File: config.mk
export PLATFORM = asap7
export DESIGN_NAME = robot_motor_driver
export DESIGN_NICKNAME = d
export VERILOG_FILES = /design/src/rtl/robot_pkg.sv /design/src/rtl/robot_pwm_gen.sv /design/src/rtl/robot_motor_driver.sv
export SDC_FILE = /design/constraint.sdc
export NUM_CORES = 1
export LEC_CHECK = 0
export ABC_AREA = 1
export ABC_CLOCK_PERIOD_IN_PS = 1260
export BUFFER_PORTS_ARGS = -buffer_cell BUFx2_ASAP7_75t_R
export CAP_MARGIN = 20
export CORE_MARGIN = 1
export CORE_UTILIZATION = 35
export CORNER = WC
export CTS_BUF_LIST = BUFx4_ASAP7_75t_R
export CTS_CLUSTER_DIAMETER = 40
export DETAILED_ROUTE_END_ITERATION = 7
export GPL_ROUTABILITY_DRIVEN = 0
export PLACE_DENSITY_LB_ADDON = 0.08
export SLEW_MARGIN = 40
export SYNTH_ARGS = -nofsm -noshare
export SYNTH_HDL_FRONTEND = slang
export SYNTH_SLANG_ARGS = --single-unit
export TNS_END_PERCENT = 20
File: constraint.sdc
# times in ps, capacitances in fF
create_clock -name clk -period 1260 [get_ports clk]
set_input_delay 126 -clock clk [delete_from_list [all_inputs] [get_ports clk]]
set_output_delay 126 -clock clk [all_outputs]
set_load 10 [all_outputs]
File: src/rtl/robot_pkg.sv
// Shared types for the robot motor channel: command decode and driver states.
// Also holds the direction encoding used on the dir output.
package robot_pkg;

  typedef enum logic [1:0] {
    FWD = 2'd0,
    STP = 2'd1,
    REV = 2'd2,
    BAD = 2'd3
  } cmd_t;

  typedef enum logic [1:0] {
    IDLE  = 2'd0,
    DRIVE = 2'd1,
    DECEL = 2'd2,
    DEAD  = 2'd3
  } drv_state_t;

  localparam logic DIR_FWD = 1'b1;
  localparam logic DIR_REV = 1'b0;

  // Anything other than exactly one line high is malformed.
  function automatic cmd_t decode_cmd(input logic f, input logic s, input logic r);
    cmd_t c;
    case ({f, s, r})
      3'b100:  c = FWD;
      3'b010:  c = STP;
      3'b001:  c = REV;
      default: c = BAD;
    endcase
    return c;
  endfunction

endpackage

File: src/rtl/robot_pwm_gen.sv
// Free-running PWM counter and comparator; pwm registered, one cycle after duty/en.
// No backpressure: duty and en are sampled every cycle.
module robot_pwm_gen #(
  parameter int PWM_BITS = 8
) (
  input  logic                clk,
  input  logic                rst_n,
  input  logic [PWM_BITS-1:0] duty,
  input  logic                en,
  output logic                pwm
);

  logic [PWM_BITS-1:0] cnt_q;
  logic                pwm_q;

  always_ff @(posedge clk or negedge rst_n) begin
    if (!rst_n) begin
      cnt_q <= '0;
      pwm_q <= 1'b0;
    end else begin
      cnt_q <= cnt_q + 1'b1;
      pwm_q <= en && (cnt_q < duty);
    end
  end

  assign pwm = pwm_q;

endmodule

File: src/rtl/robot_motor_driver.sv
// One DC motor channel: one-hot command -> ramped PWM, direction and brake, with dead-time.
// Commands take effect one cycle after sampling; no backpressure, inputs sampled every cycle.
module robot_motor_driver
  import robot_pkg::*;
#(
  parameter int PWM_BITS    = 8,
  parameter int MAX_DUTY    = 200,
  parameter int RAMP_STEP   = 8,
  parameter int RAMP_DIV    = 4,
  parameter int DEAD_CYCLES = 16
) (
  input  logic                clk,
  input  logic                rst_n,
  input  logic                forward,
  input  logic                stop,
  input  logic                reverse,
  output logic                pwm,
  output logic                dir,
  output logic                brake,
  output logic                at_speed,
  output logic                cmd_err,
  output logic [PWM_BITS-1:0] speed
);

  localparam int DIV_W  = (RAMP_DIV > 1) ? $clog2(RAMP_DIV) : 1;
  localparam int DEAD_W = (DEAD_CYCLES > 1) ? $clog2(DEAD_CYCLES) : 1;

  localparam logic [PWM_BITS:0]   MAX_W     = (PWM_BITS+1)'(MAX_DUTY);
  localparam logic [PWM_BITS:0]   STEP_W    = (PWM_BITS+1)'(RAMP_STEP);
  localparam logic [DIV_W-1:0]    DIV_LAST  = DIV_W'(RAMP_DIV - 1);
  localparam logic [DEAD_W-1:0]   DEAD_LOAD = DEAD_W'(DEAD_CYCLES - 1);

  cmd_t                cmd_in, cmd_q;
  drv_state_t          state_q, state_d;
  logic [PWM_BITS-1:0] speed_q, speed_d;
  logic                dir_q, dir_d;
  logic [DEAD_W-1:0]   dead_q, dead_d;
  logic [DIV_W-1:0]    div_q;
  logic                cmd_err_q, brake_q, at_speed_q;
  logic                tick, match, pwm_en_d;
  logic [PWM_BITS:0]   speed_sum;
  logic [PWM_BITS-1:0] speed_up, speed_dn;

  assign cmd_in = decode_cmd(forward, stop, reverse);
  assign tick   = (div_q == DIV_LAST);
  assign match  = ((cmd_q == FWD) && (dir_q == DIR_FWD)) ||
                  ((cmd_q == REV) && (dir_q == DIR_REV));

  // Ramp arithmetic is one bit wider so saturation never sees a wrapped sum.
  assign speed_sum = {1'b0, speed_q} + STEP_W;
  assign speed_up  = (speed_sum > MAX_W) ? MAX_W[PWM_BITS-1:0] : speed_sum[PWM_BITS-1:0];
  assign speed_dn  = ({1'b0, speed_q} > STEP_W) ? (speed_q - STEP_W[PWM_BITS-1:0]) : '0;

  always_comb begin
    state_d = state_q;
    speed_d = speed_q;
    dir_d   = dir_q;
    dead_d  = dead_q;
    case (state_q)
      IDLE: begin
        if (cmd_q == FWD) begin
          dir_d   = DIR_FWD;
          state_d = DRIVE;
        end else if (cmd_q == REV) begin
          dir_d   = DIR_REV;
          state_d = DRIVE;
        end
      end
      DRIVE: begin
        if (tick) speed_d = speed_up;
        if (!match) state_d = DECEL;
      end
      DECEL: begin
        if (tick) speed_d = speed_dn;
        // Reaching zero wins over a resume request in the same cycle.
        if (speed_d == '0) begin
          state_d = DEAD;
          dead_d  = DEAD_LOAD;
        end else if (match) begin
          state_d = DRIVE;
        end
      end
      DEAD: begin
        if (dead_q == '0) state_d = IDLE;
        else              dead_d  = dead_q - 1'b1;
      end
      default: state_d = IDLE;
    endcase
  end

  // PWM gets next-state values so its register lines up with state_q and brake.
  assign pwm_en_d = (state_d == DRIVE) || (state_d == DECEL);

  always_ff @(posedge clk or negedge rst_n) begin
    if (!rst_n) begin
      cmd_q      <= STP;
      cmd_err_q  <= 1'b0;
      state_q    <= IDLE;
      speed_q    <= '0;
      dir_q      <= DIR_FWD;
      dead_q     <= '0;
      div_q      <= '0;
      brake_q    <= 1'b1;
      at_speed_q <= 1'b0;
    end else begin
      cmd_q      <= cmd_in;
      cmd_err_q  <= (cmd_in == BAD);
      state_q    <= state_d;
      speed_q    <= speed_d;
      dir_q      <= dir_d;
      dead_q     <= dead_d;
      div_q      <= tick ? '0 : div_q + 1'b1;
      brake_q    <= (state_d == IDLE) || (state_d == DEAD);
      at_speed_q <= (state_d == DRIVE) && (speed_d == MAX_W[PWM_BITS-1:0]);
    end
  end

  robot_pwm_gen #(
    .PWM_BITS(PWM_BITS)
  ) u_pwm_gen (
    .clk  (clk),
    .rst_n(rst_n),
    .duty (speed_d),
    .en   (pwm_en_d),
    .pwm  (pwm)
  );

  assign dir      = dir_q;
  assign brake    = brake_q;
  assign at_speed = at_speed_q;
  assign cmd_err  = cmd_err_q;
  assign speed    = speed_q;

endmodule

File: asap7_excerpts/config.mk
# From asap7/config.mk (excerpt)
# The design's config.mk overrides what is set with ?=.
export DONT_USE_CELLS          = *x1p*_ASAP7* *xp*_ASAP7*
export DONT_USE_CELLS          += SDF* ICG*
export IO_PLACER_H             ?= M4
export IO_PLACER_V             ?= M5
export PLACE_DENSITY ?= 0.60
export MIN_ROUTING_LAYER       ?= M2
export MIN_CLK_ROUTING_LAYER   ?= M4
export MAX_ROUTING_LAYER       ?= M7
File: asap7_excerpts/tech.lef
# From asap7/lef/asap7_tech_1x_201209.lef (excerpt)
LAYER M1
  TYPE ROUTING ;
  DIRECTION VERTICAL ;
  PITCH 0.036 ;
  WIDTH 0.018 ;
END M1
LAYER M2
  TYPE ROUTING ;
  DIRECTION HORIZONTAL ;
  WIDTH 0.018 ;
  PITCH 0.045 0.036 ;
END M2
LAYER M3
  TYPE ROUTING ;
  DIRECTION VERTICAL ;
  PITCH 0.036 ;
  WIDTH 0.018 ;
END M3
LAYER M4
  TYPE ROUTING ;
  DIRECTION HORIZONTAL ;
  PITCH 0.048 ;
  WIDTH 0.024 ;
END M4
LAYER M5
  TYPE ROUTING ;
  DIRECTION VERTICAL ;
  PITCH 0.048 ;
  WIDTH 0.024 ;
END M5
LAYER M6
  TYPE ROUTING ;
  DIRECTION HORIZONTAL ;
  PITCH 0.064 ;
  WIDTH 0.032 ;
END M6
LAYER M7
  TYPE ROUTING ;
  DIRECTION VERTICAL ;
  PITCH 0.064 ;
  WIDTH 0.032 ;
  TYPE ROUTING ;
  DIRECTION VERTICAL ;
END M7
# From asap7/lef/asap7sc7p5t_28_R_1x_220121a.lef (excerpt)
SITE asap7sc7p5t
  CLASS CORE ;
  SIZE 0.054 BY 0.270 ;
END asap7sc7p5t
File: asap7_excerpts/setRC.tcl
# From asap7/setRC.tcl (excerpt)
# Resistance in kohm and capacitance in fF, per um of wire. Final timing uses extracted values instead.
set_layer_rc -layer M2 -resistance 4.62311E-02 -capacitance 1.84542E-01
set_layer_rc -layer M3 -resistance 3.63251E-02 -capacitance 1.53955E-01
set_layer_rc -layer M4 -resistance 2.03083E-02 -capacitance 1.89434E-01
set_layer_rc -layer M5 -resistance 1.93005E-02 -capacitance 1.71593E-01
set_layer_rc -layer M6 -resistance 1.18619E-02 -capacitance 1.76146E-01
set_layer_rc -layer M7 -resistance 1.25311E-02 -capacitance 1.47030E-01
set_wire_rc -signal -resistance 3.23151E-02 -capacitance 1.73323E-01
set_wire_rc -clock -resistance 5.13971E-02 -capacitance 1.44549E-01
File: asap7_excerpts/cells.lib
/* Parts of the Liberty data used for synthesis and timing (excerpt, values as in the source).
   Cells: for some kinds of gate, the type with the most total area after synthesis of run 1. Some
   cells of the worst setup path after synthesis of run 1 are included. Some of that path's arcs
   have their delay table, in full. Units and nominal conditions, the same in each file, are given
   once. Other cells, attributes and tables are omitted. */
/* asap7/lib/NLDM/asap7sc7p5t_AO_RVT_SS_nldm_211120.lib.gz */
library (asap7sc7p5t_AO_RVT_SS_nldm_211120) {
  delay_model : table_lookup;
  capacitive_load_unit (1,ff);
  leakage_power_unit : "1pW";
  time_unit : "1ps";
  voltage_unit : "1V";
  input_threshold_pct_fall : 50;
  input_threshold_pct_rise : 50;
  nom_temperature : 100;
  nom_voltage : 0.63;
  output_threshold_pct_fall : 50;
  output_threshold_pct_rise : 50;
  slew_lower_threshold_pct_fall : 10;
  slew_lower_threshold_pct_rise : 10;
  slew_upper_threshold_pct_fall : 90;
  slew_upper_threshold_pct_rise : 90;
  operating_conditions (PVT_0P63V_100C) {
    process : 1;
    temperature : 100;
    voltage : 0.63;
  }
  lu_table_template (delay_template_7x7_x1) {
    variable_1 : input_net_transition;
    variable_2 : total_output_net_capacitance;
  }
  cell (AOI21x1_ASAP7_75t_R) {
    area : 0.11664;
    leakage_power () {
      value : 1808.77;
    }
    pin (Y) {
      direction : output;
      function : "(!A1 * !B) + (!A2 * !B)";
      timing () {
        related_pin : "A2";
        timing_sense : negative_unate;
        timing_type : combinational;
        cell_fall (delay_template_7x7_x1) {
          index_1 ("5, 10, 20, 40, 80, 160, 320");
          index_2 ("0.36, 0.72, 1.44, 2.88, 5.76, 11.52, 23.04");
          values ( \
            "9.17228, 10.7989, 14.006, 20.3367, 32.9258, 58.0341, 108.189", \
            "10.5141, 12.1533, 15.3691, 21.7282, 34.3128, 59.4333, 109.574", \
            "12.8582, 14.7071, 18.0327, 24.4116, 37.0325, 62.1217, 112.219", \
            "16.4604, 18.6395, 22.541, 29.6529, 42.3561, 67.3066, 117.723", \
            "21.5378, 24.4208, 29.4276, 37.9724, 52.5828, 78.2096, 128.611", \
            "28.1903, 32.1549, 38.9554, 50.2978, 68.5591, 98.1396, 150.36", \
            "37.0893, 42.5144, 51.7831, 67.3349, 91.6053, 128.979, 189.995" \
          );
        }
      }
    }
    pin (A1) {
      direction : input;
      capacitance : 1.02945;
    }
    pin (A2) {
      direction : input;
      capacitance : 0.885352;
    }
    pin (B) {
      direction : input;
      capacitance : 1.06635;
    }
  }
}
/* asap7/lib/NLDM/asap7sc7p5t_SEQ_RVT_SS_nldm_220123.lib */
library (asap7sc7p5t_SEQ_RVT_SS_nldm_220123) {
  lu_table_template (delay_template_7x7) {
    variable_1 : input_net_transition;
    variable_2 : total_output_net_capacitance;
  }
  cell (DFFASRHQNx1_ASAP7_75t_R) {
    area : 0.37908;
    leakage_power () {
      value : 4004.39;
    }
    pin (QN) {
      direction : output;
      function : "IQN";
      timing () {
        related_pin : "CLK";
        timing_sense : non_unate;
        timing_type : rising_edge;
        cell_fall (delay_template_7x7) {
          index_1 ("5, 10, 20, 40, 80, 160, 320");
          index_2 ("0.72, 1.44, 2.88, 5.76, 11.52, 23.04, 46.08");
          values ( \
            "80.3453, 89.6984, 103.894, 124.444, 157.11, 215.258, 327.35", \
            "82.1774, 91.5516, 105.75, 126.286, 158.988, 217.08, 329.112", \
            "85.879, 95.2297, 109.433, 129.978, 162.66, 220.817, 332.963", \
            "92.7843, 102.134, 116.347, 136.878, 169.595, 227.733, 339.94", \
            "103.8, 113.186, 127.4, 147.952, 180.674, 238.76, 350.848", \
            "119.48, 128.851, 143.06, 163.615, 196.357, 254.443, 366.515", \
            "141.763, 151.05, 165.217, 185.76, 218.484, 276.574, 388.898" \
          );
        }
      }
    }
    pin (CLK) {
      direction : input;
      capacitance : 0.433982;
    }
    pin (D) {
      direction : input;
      capacitance : 0.527811;
    }
    pin (RESETN) {
      direction : input;
      capacitance : 0.704025;
    }
    pin (SETN) {
      direction : input;
      capacitance : 1.02641;
    }
    ff (IQN,IQNN) {
      clear : "!SETN";
      clocked_on : "CLK";
      next_state : "!D";
      preset : "!RESETN";
    }
  }
}
/* asap7/lib/NLDM/asap7sc7p5t_SIMPLE_RVT_SS_nldm_211120.lib.gz */
library (asap7sc7p5t_SIMPLE_RVT_SS_nldm_211120) {
  cell (NAND2x1_ASAP7_75t_R) {
    area : 0.08748;
    leakage_power () {
      value : 1019.9;
    }
    pin (Y) {
      direction : output;
      function : "(!A) + (!B)";
    }
    pin (A) {
      direction : input;
      capacitance : 0.924899;
    }
    pin (B) {
      direction : input;
      capacitance : 0.924444;
    }
  }
  cell (NOR2x1_ASAP7_75t_R) {
    area : 0.08748;
    leakage_power () {
      value : 1352.53;
    }
    pin (Y) {
      direction : output;
      function : "(!A * !B)";
    }
    pin (A) {
      direction : input;
      capacitance : 0.940205;
    }
    pin (B) {
      direction : input;
      capacitance : 0.955654;
    }
  }
}
# == Cells and area after synthesis of run 1, for the excerpt's cell types ==
# synth_cell_usage
cell_type,count,area_um2
DFFASRHQNx1,31,11.751
AOI21x1,28,3.266
NAND2x1,24,2.100
NOR2x1,24,2.100
types not in the excerpt (24),145,13.851
all cells,252,33.067

# == Cell delays on the worst setup path before layout of run 1 ==
# OpenSTA, ideal clock, no wires.
# synth_path_start
path_type,register -> register
launch_clk_at_ps,0.0
# synth_arcs
cell_type,arc,edge_in_out,input_slew_ps,fanout,load_cap_fF,cell_delay_ps,out_arrival_ps
DFFASRHQNx1,CLK -> QN,rise -> fall,0.0,1,0.51,75.7,75.7
BUFx2,A -> Y,fall -> fall,32.1,5,4.73,46.9,122.7
INVx1,A -> Y,fall -> rise,30.8,2,11.16,86.3,208.9
NOR3x1,B -> Y,rise -> fall,161.3,1,0.88,52.5,261.4
AOI21x1,A2 -> Y,fall -> rise,50.0,3,2.68,38.5,300.0
NAND2x1,B -> Y,rise -> fall,53.6,3,2.53,31.8,331.7
NAND3x1,C -> Y,fall -> rise,37.2,2,1.38,36.6,368.3
AOI21x1,A2 -> Y,rise -> fall,42.2,1,0.89,19.9,388.2
NAND2x1,A -> Y,fall -> rise,24.1,1,1.17,24.8,413.0
OAI21x1,B -> Y,rise -> fall,29.3,1,1.92,24.7,437.7
NOR2x2,B -> Y,fall -> rise,28.9,1,0.53,15.0,452.7
# synth_capture
t_arrival_ps,452.7
t_required_ps,1224.8
setup_slack_ps,772.1

==> metrics list, run 1 <==
- The run finished with clean final reports.
- Detailed-route DRC error count: 0
- Summed over all layers, the global routing overflow is 0.
- The library cell used most frequently in the layout, excluding fill and tap cells, is INVx1.
- Largest net degree at the start of global routing: 32
- Count of boundary I/O pins: 18
- STA classifies the critical path endpoint as a flop.
- Critical path class: flop to flop
- Number of instances in the placed design: 364
- Mean instance size in the synthesized netlist: 0.131 sq um
- Slowest cell on the critical path: DFFASRHQNx1
* Clock tree root buffer cell: BUFx4
- By instance count, the cell type seen most on the critical path is NOR2x1.
- DIE WIDTH: 11.7 um
- Along the worst path, the maximum fanout reaches 6.
* Antenna diode count: 0
- Max_slew headroom: 0.505
* Combined area of the multi-input logic cells: 18.4 sq um
* Required time reported for the critical path endpoint: 1309 ps
* Number of cells produced by synthesis: 252
- TritonCTS created 5 clock buffers.
- Comb pwr share: 0.619
- Clock tree from TritonCTS: built
- Sequential area share after synthesis: 0.355
- The internal portion of the total power is 0.0000549 W.
- Across the routed clock network, the largest skew measured is 4.43 ps.
- Leak: 385 nW
- Area of the mapped netlist: 33.1 sq um
* RSZ-0062 raised after global routing: no
- For this design the ratio of total power to cell area is 3090 nW/um^2.
- The final layout contains routed wiring with a total length of 579 um.
- Post-route insts no fill: 371
- Worst hold slack: 68.5 ps
- Commonest cells after routing, fill and taps aside: 40 x INVx1, 31 x DFFASRHQNx1, 31 x TIEHIx1, 28 x AOI21x1
* Detailed-routing wirelength on M2: 252 um
- For this run, the number of Yosys warnings is 1.
- The routed layout has 2148 vias.
- Highest routing layer actually used: M5
- The floorplan has 35 rows.
* Arrival time worst endpoint: 587 ps
- For this run, the slowest stage of the critical path takes 145 ps.
- The wire-length estimate of the detail-placed layout is 474 um.
* Routed length per instance: 1.56 um
- Share of the clock period used by the worst path: 0.427
* M3 wire length: 287 um
- Initial cell density of the core: 0.362
- For this block, the initial DRC count from the detailed router was 50.
- The synthesized design contains 31 register bits.
* Worst path top cell family by delay: simple AND/OR/NAND/NOR gates
* Wire length of the first global-routing pass: 972 um
- Drt via density: 5.79
- The floorplan step set the die height to 11.7 um.
* Worst-case vdd ir drop: 724 uV
- Of the cells placed in the final design, the portion with a size suffix greater than 1 is 0.243.
- Reported max-cap violation count: 0
- Once detail routing completed, the nets flagged for antenna violations numbered 0.
- Total number of nets in the final design: 306
* Wire length on M4: 22 um
* Fill count: 520
- In this run the number of H-tree levels came out at 2.
- Hold/Removal Path Class: input pin to asynchronous set/reset pin
* Number of failing hold endpoints at the final stage: 0
- Compared with the post-synthesis result, the final layout area differs by 13.9%.
- The worst path in the final design needs a cycle of 538 ps, including I/O delays and setup.
- Final-layout setup total negative slack: 0 ps
* Fraction of power spent switching nets: 0.524
* Placeable core region: 91.3 sq um
* Sequential power share: 0.264
* Input/output buffers: 17
- Buffers added to address setup during post-CTS repair amount to 0.
- Cts repair resizes: 0
* Sequential cell area: 11.8 sq um
- Post-synth cell types: 28
- Number of hold-repair buffers added at the cts stage: 0
* Skew-Pair Late Insertion Delay: 77 ps
- Actual slew at the worst max-slew pin: 158 ps
* Clk network pwr share: 0.117
* Placement-stage worst setup slack: 727 ps
- The tree built by TritonCTS fans out to 31 sinks.
* Die Area: 137 sq um
- In the global route stage, overall resource usage came out at 0.0558.
- Setup slack on the critical path of the routed design comes to 722 ps.
* Buf/Inv on CP: 0
* Critical Path Source Type: flop
- The critical path goes through NAND2x2 -> NOR2x1 -> AOI21x1 -> NOR2x1 -> NAND2x1 -> AND2x2 -> AND4x1 -> AND3x2.
* Final number of setup-violating endpoints: 0
- Final standard cell utilization of the core: 0.412
- Sw power: 0.0000609 W
- Initial DRT Pass Iterations: 3
* Top achievable clock speed: 1860 MHz
- Number of max-slew violations in the final report: 0
- Deepest clock path buffer count: 2
- The number of global-route vias before repair is 2025.
* Clock slew at reported path FFs: 30 ps
==> power by group through the flow <==
stage                     combinational (W)   clock, W  sequential (W)
after detailed placement          0.0000724          0       0.0000312
after global routing              0.0000761  0.0000149       0.0000311
final                             0.0000720  0.0000136       0.0000307
after global placement            0.0000725          0       0.0000313
after CTS                         0.0000726  0.0000142       0.0000307
after floorplan                   0.0000682          0       0.0000279
==> cell usage after synthesis (all sizes together) <==
master,instances,share of area
TIEHI,1,0.0013
NAND2,26,0.072
AND2,18,0.051
OA21,3,0.0093
BUF,5,0.019
OR3,6,0.016
XOR2,13,0.063
OAI21,18,0.063
XNOR2,1,0.0049
AOI21,28,0.099
AND4,2,0.0062
AND3,6,0.016
NOR3,4,0.019
DFFASRHQN,31,0.36
NAND3,7,0.034
INV,48,0.068
AOI22,1,0.0044
AO21,6,0.016
NOR2,28,0.081
==> final timing paths <==
kind | from | endpoint | slack, ps | cells past startpoint
worst max register to register | speed[3] | at_speed | 722 | 8
max in group asynchronous | rst_n | brake | 1114 | 1
worst min-delay path | rst_n | cmd_err | 68 | 1
worst min register to register | u_pwm_gen.cnt_q[0] | u_pwm_gen.cnt_q[0] | 93 | 0
worst max-delay path | speed[3] | at_speed | 722 | 8
min in group clk | u_pwm_gen.cnt_q[0] | u_pwm_gen.cnt_q[0] | 93 | 0
==> registers in the layout (all words and copies together) (netlist names) <==
signal           cells
state_q              2
speed                8
u_pwm_gen.cnt_q      8
u_pwm_gen.pwm        1
dead_q               4
cmd_q                2
at_speed             1
div_q                2
dir                  1
brake                1
cmd_err              1
==> cell families (layout without fill, tap and decap cells) <==
group / Yosys count / count (layout) / share of synthesized area
AO/OA/AOI/OAI: 56 / 56 / 0.192
XOR/XNOR: 14 / 14 / 0.0683
buffers and inverters: 53 / 72 / 0.0869
flip-flops: 31 / 31 / 0.355
other: 1 / 31 / 0.00132
AND/OR/NAND/NOR: 97 / 97 / 0.296
==> per-layer routing <==
layer	vias up	track usage
M1	849	-
M3	70	0.110
M2	1211	0.130
M6	0	0
M7	-	0
M4	18	0.0141
M5	0	0.0173
==> cell type report <==
| type | instances | area share |
|---|---|---|
| timing repair buffer | 17 | 0.0333 |
| clock inverter | 2 | 0.00310 |
| multi-input combinational | 167 | 0.488 |
| tap | 70 | 0.0542 |
| inverter | 48 | 0.0596 |
| tie | 31 | 0.0360 |
| clock buffer | 5 | 0.0135 |
| sequential | 31 | 0.312 |
==> per-stage QoR <==
stage,instance area [sq um],total power (W)
after floorplan,34.4,0.0000961
after global routing,37.7,0.000122
after global placement,37.0,0.000104
after CTS,37.7,0.000118
final,37.7,0.000116
after detailed placement,37.0,0.000104
==> worst reg2reg max path: stages, from the launching register on <==
cell	delay, ps
DFFASRHQNx1	145
NAND2x2	51
NOR2x1	35
AOI21x1	54
NOR2x1	45
NAND2x1	48
AND2x2	43
AND4x1	47
AND3x2	43
Power figures use the tool's default switching activity.
==> inputs of run 2 (changes only) <==
--- a/config.mk
+++ b/config.mk
@@ -5,8 +5,8 @@
 export SDC_FILE = /design/constraint.sdc
 export NUM_CORES = 1
 export LEC_CHECK = 0
-export ABC_AREA = 1
-export ABC_CLOCK_PERIOD_IN_PS = 1260
+export ABC_AREA = 0
+export ABC_CLOCK_PERIOD_IN_PS = 470
 export BUFFER_PORTS_ARGS = -buffer_cell BUFx2_ASAP7_75t_R
 export CAP_MARGIN = 20
 export CORE_MARGIN = 1
==> constraint.sdc (replaced) <==
# times in ps, capacitances in fF
create_clock -name clk -period 470 [get_ports clk]
set_input_delay 47 -clock clk [delete_from_list [all_inputs] [get_ports clk]]
set_output_delay 47 -clock clk [all_outputs]
set_load 10 [all_outputs]
==> metrics list, run 2 <==
* Largest net degree at the start of global routing: 32 (unchanged)
- Biggest area consumer among synthesized cells: DFFASRHQNx1
* Power density over the cells: 7880 nW/um^2 (+160%)
* DIE HEIGHT: 11.0 um (-6.1%)
- The post-synth design cell area was 28.4 sq um (-14%).
- Top achievable clock speed: 2010 MHz (+8.3%)
- Ranked by instance count, the synthesized netlist is headed by 31 x DFFASRHQNx1, 22 x INVx1, 14 x AND2x2.
- Deepest clock path buffer count: 2 (unchanged)
* Critical path class: flop to flop
- The count of inserted antenna diode cells came to 0 (unchanged).
- The via count normalized by instance count is 5.70 (-1.6%).
- TritonCTS built the clock tree.
- Run status: complete, but fails checks
- Post-synth cell types: 39 (+39%)
* Sequential area share after synthesis: 0.414 (+0.0588)
- The portion of total power attributed to sequential cells is 0.262 (-0.002).
* Crit path max fanout: 8 (+2)
- Commonest cells after routing, fill and taps aside: 50 x BUFx2, 31 x DFFASRHQNx1, 31 x TIEHIx1, 21 x INVx1, 14 x AND2x2
- Initial DRT Pass Iterations: 3 (unchanged)
* M3 wire length: 252 um (-12%)
* Number of max-slew violations in the final report: 0 (unchanged)
* Failing checks: setup timing
- The number of primary I/O pins was 18 (unchanged).
- The M2 layer wirelength in the final routing is 215 um (-15%).
- Vias in the first global route: 1888 (-6.8%)
- By area the synthesized netlist is led by DFFASRHQNx1 41%, AND2x2 4.3%, XNOR2x2 4.0%.
- Number of violations reported at the end of detailed-routing iteration 0: 77 (+54%)
* Power after layout: 0.000281 W (+140%)
- Kind of end point of the critical path: flop
- Max_slew headroom: 0.520 (+0.0148)
* Clock slew at reported path FFs: 32 ps (+2 ps)
- The wire length on M4 came to 28 um (+27%).
- The worst endpoint data arrival time was 568 ps (-19 ps).
- Minimum period implied by the final worst setup slack: 497 ps (-41.0 ps)
* Detailed-route DRC error count: 0 (unchanged)
- Largest clock skew in the final design: 5.31 ps (+0.880 ps)
- Number of failing hold endpoints at the final stage: 0 (unchanged)
- The fraction of registers with async set or reset after synthesis was 1.00 (unchanged).
* Actual slew at the worst max-slew pin: 154 ps (-4.72 ps)
- The final antenna-violating net count came to 0 (unchanged).
* Post-route insts no fill: 342 (-7.8%)
* Routed length per instance: 1.50 um (-4.1%)
- The path depth of the worst reg2reg path came to 8 (unchanged).
* Placeable core region: 79.9 sq um (-13%)
* Hold/Removal Path Class: input pin to asynchronous set/reset pin
- The final HPWL from detailed placement was 402 um (-15%).
* Share of the clock period used by the worst path: 1.06 (+0.630)
- STA classifies the critical path startpoint as a flop.
* R2R Path End: u_pwm_gen.pwm
- The placement row count came to 33 (-5.7%).
- The number of buffer cells added on primary ports was 17 (unchanged).
* Worst-case vdd ir drop: 1900 uV (+160%)
- The number of max-cap violations came to 0 (unchanged).
- Required time reported for the critical path endpoint: 541 ps (-767 ps)
- The synthesis warning total is 1 (unchanged).
- Area delta synth->final: 25.7%
- Comb pwr share: 0.593 (-0.026)
- The net switching component of the power was 0.000121 W (+99%).
* Clk network pwr share: 0.145 (+0.028)
- CTS H-Tree Depth: 2 (unchanged)
* Mean instance size in the synthesized netlist: 0.148 sq um (+13%)
* Area share of the leading cell type in the synthesized netlist: 0.414 (+0.0588)
- Fraction of final layout cells sized beyond drive strength 1: 0.464 (+0.221)
* RSZ-0062 raised after global routing: yes
- Leak: 405 nW (+5.0%)
- The synthesis-stage register bit count is 31 (unchanged).
- The highest metal layer carrying signal wires in the routed design is M5.
- Number of instances in the placed design: 331 (-9.1%)
- Int Pwr: 0.000160 W (+190%)
* Final number of setup-violating endpoints: 3 (+3)
* Global routing usage summed across all routing layers: 0.0564 (+0.000536)
- The share of total power consumed by net switching is 0.430 (-0.0938).
- Most common cell after layout, fill and taps aside: BUFx2
* Initial cell density of the core: 0.355 (-0.00676)
- Cell with the most instances after synthesis: DFFASRHQNx1
* DIE WIDTH: 11.0 um (-6.1%)
- CTS placed an instance of BUFx4 at the clock tree root.
- Wire length of the first global-routing pass: 890 um (-8.4%)
* Routed Wire Length: 512 um (-12%)
- Number of sinks on the clock net: 31 (unchanged)
* Via count: 1949 (-9.3%)
* Critical R2R Launch: div_q[0]
- The total die area came to 121 sq um (-12%).
- The final net count was 280 (-8.5%).
- The final-layout setup total negative slack came to -61.1 ps (-61.1 ps).
* Skew-Pair Late Insertion Delay: 78 ps (about the same)
- Number of cells produced by synthesis: 192 (-24%)
- Among all flip-flop cells after synthesis, the most frequent one is DFFASRHQNx1.
- The slack of the worst reg-to-reg path is -27 ps (-749 ps).
- The worst-case setup margin in the final layout was -26.6 ps (-749 ps).
* GRT overflow: 0 (unchanged)
- Number of buffers added by the clock tree synthesis step: 5 (unchanged)
[run 2: critical path: stages (launching register included)]
cell,delay [ps]
DFFASRHQNx1,127
NOR2x2,49
AND5x2,77
BUFx6f,36
OAI21x1,14
AO221x1,44
AO32x1,47
OA222x2,46
OA211x2,48
[run 2: timing repair]
item | CTS | global route
gates resized for setup | 1 | 0
hold endpoints to repair | 28 | 0
hold buffers | 1 | 0
pin swaps | 4 | 2
endpoints found under the setup margin | 3 | 4
setup buffers | 2 | 0
[run 2: cell families (layout without fill, tap and decap cells)]
logic type	after synthesis	after routing	synth area share
and+or+nand+nor	61	61	0.216
AOI/OAI and AO/OA	43	43	0.178
buffers and inverters	36	90	0.0802
DFF	31	31	0.414
xor gates and xnor gates	16	16	0.0915
adders and majority gates	4	4	0.0185
other	1	31	0.00154
[run 2: power groups by stage]
| stage | sequential (W) | clock, W | combinational [W] |
|---|---|---|---|
| 2_1_floorplan | 0.0000718 | 0 | 0.000142 |
| 3_3_place_gp | 0.0000752 | 0 | 0.000167 |
| 3_5_place_dp | 0.0000752 | 0 | 0.000166 |
| 4_1_cts | 0.0000739 | 0.0000418 | 0.000168 |
| 5_1_grt | 0.0000748 | 0.0000437 | 0.000175 |
| 6_report | 0.0000737 | 0.0000407 | 0.000167 |
[run 2: stage by stage]
stage               worst slack (ps)  hold WS, ps  area, sq um   util
floorplan                      -64.8         4.16         29.7      -
global placement               -28.4         93.3         34.7  0.434
detailed placement             -31.6         78.3         34.7  0.434
CTS                            -29.1         7.49         35.7  0.447
global route                   -42.2         4.29         35.7  0.447
finish                         -26.6         7.69         35.7  0.447
[run 2: metal layers]
layer  GRT usage  vias up
M1             -      786
M2         0.134     1058
M3         0.110       86
M4        0.0135       19
M5        0.0168        0
M6             0        0
M7             0        -
[run 2: how the worst max path moves through the flow]
stage               startpoint  slack [ps]       endpoint  depth (start not counted)
finish                div_q[0]         -27  u_pwm_gen.pwm                          8
global route          div_q[0]         -42       at_speed                          7
CTS                   div_q[0]         -29  u_pwm_gen.pwm                          7
detailed placement    div_q[0]         -32       at_speed                          7
global placement      div_q[0]         -28       at_speed                          7
floorplan             speed[3]         -65  u_pwm_gen.pwm                         10
[run 2: layout make-up]
cell class	instances	area [sq um]
fill	454	44.2
multi-input combinational	124	14.3
sequential	31	11.8
timing repair buffer	58	4.46
tap	66	1.92
tie	31	1.36
inverter	24	1.11
clock buffer	6	0.612
clock inverter	2	0.146
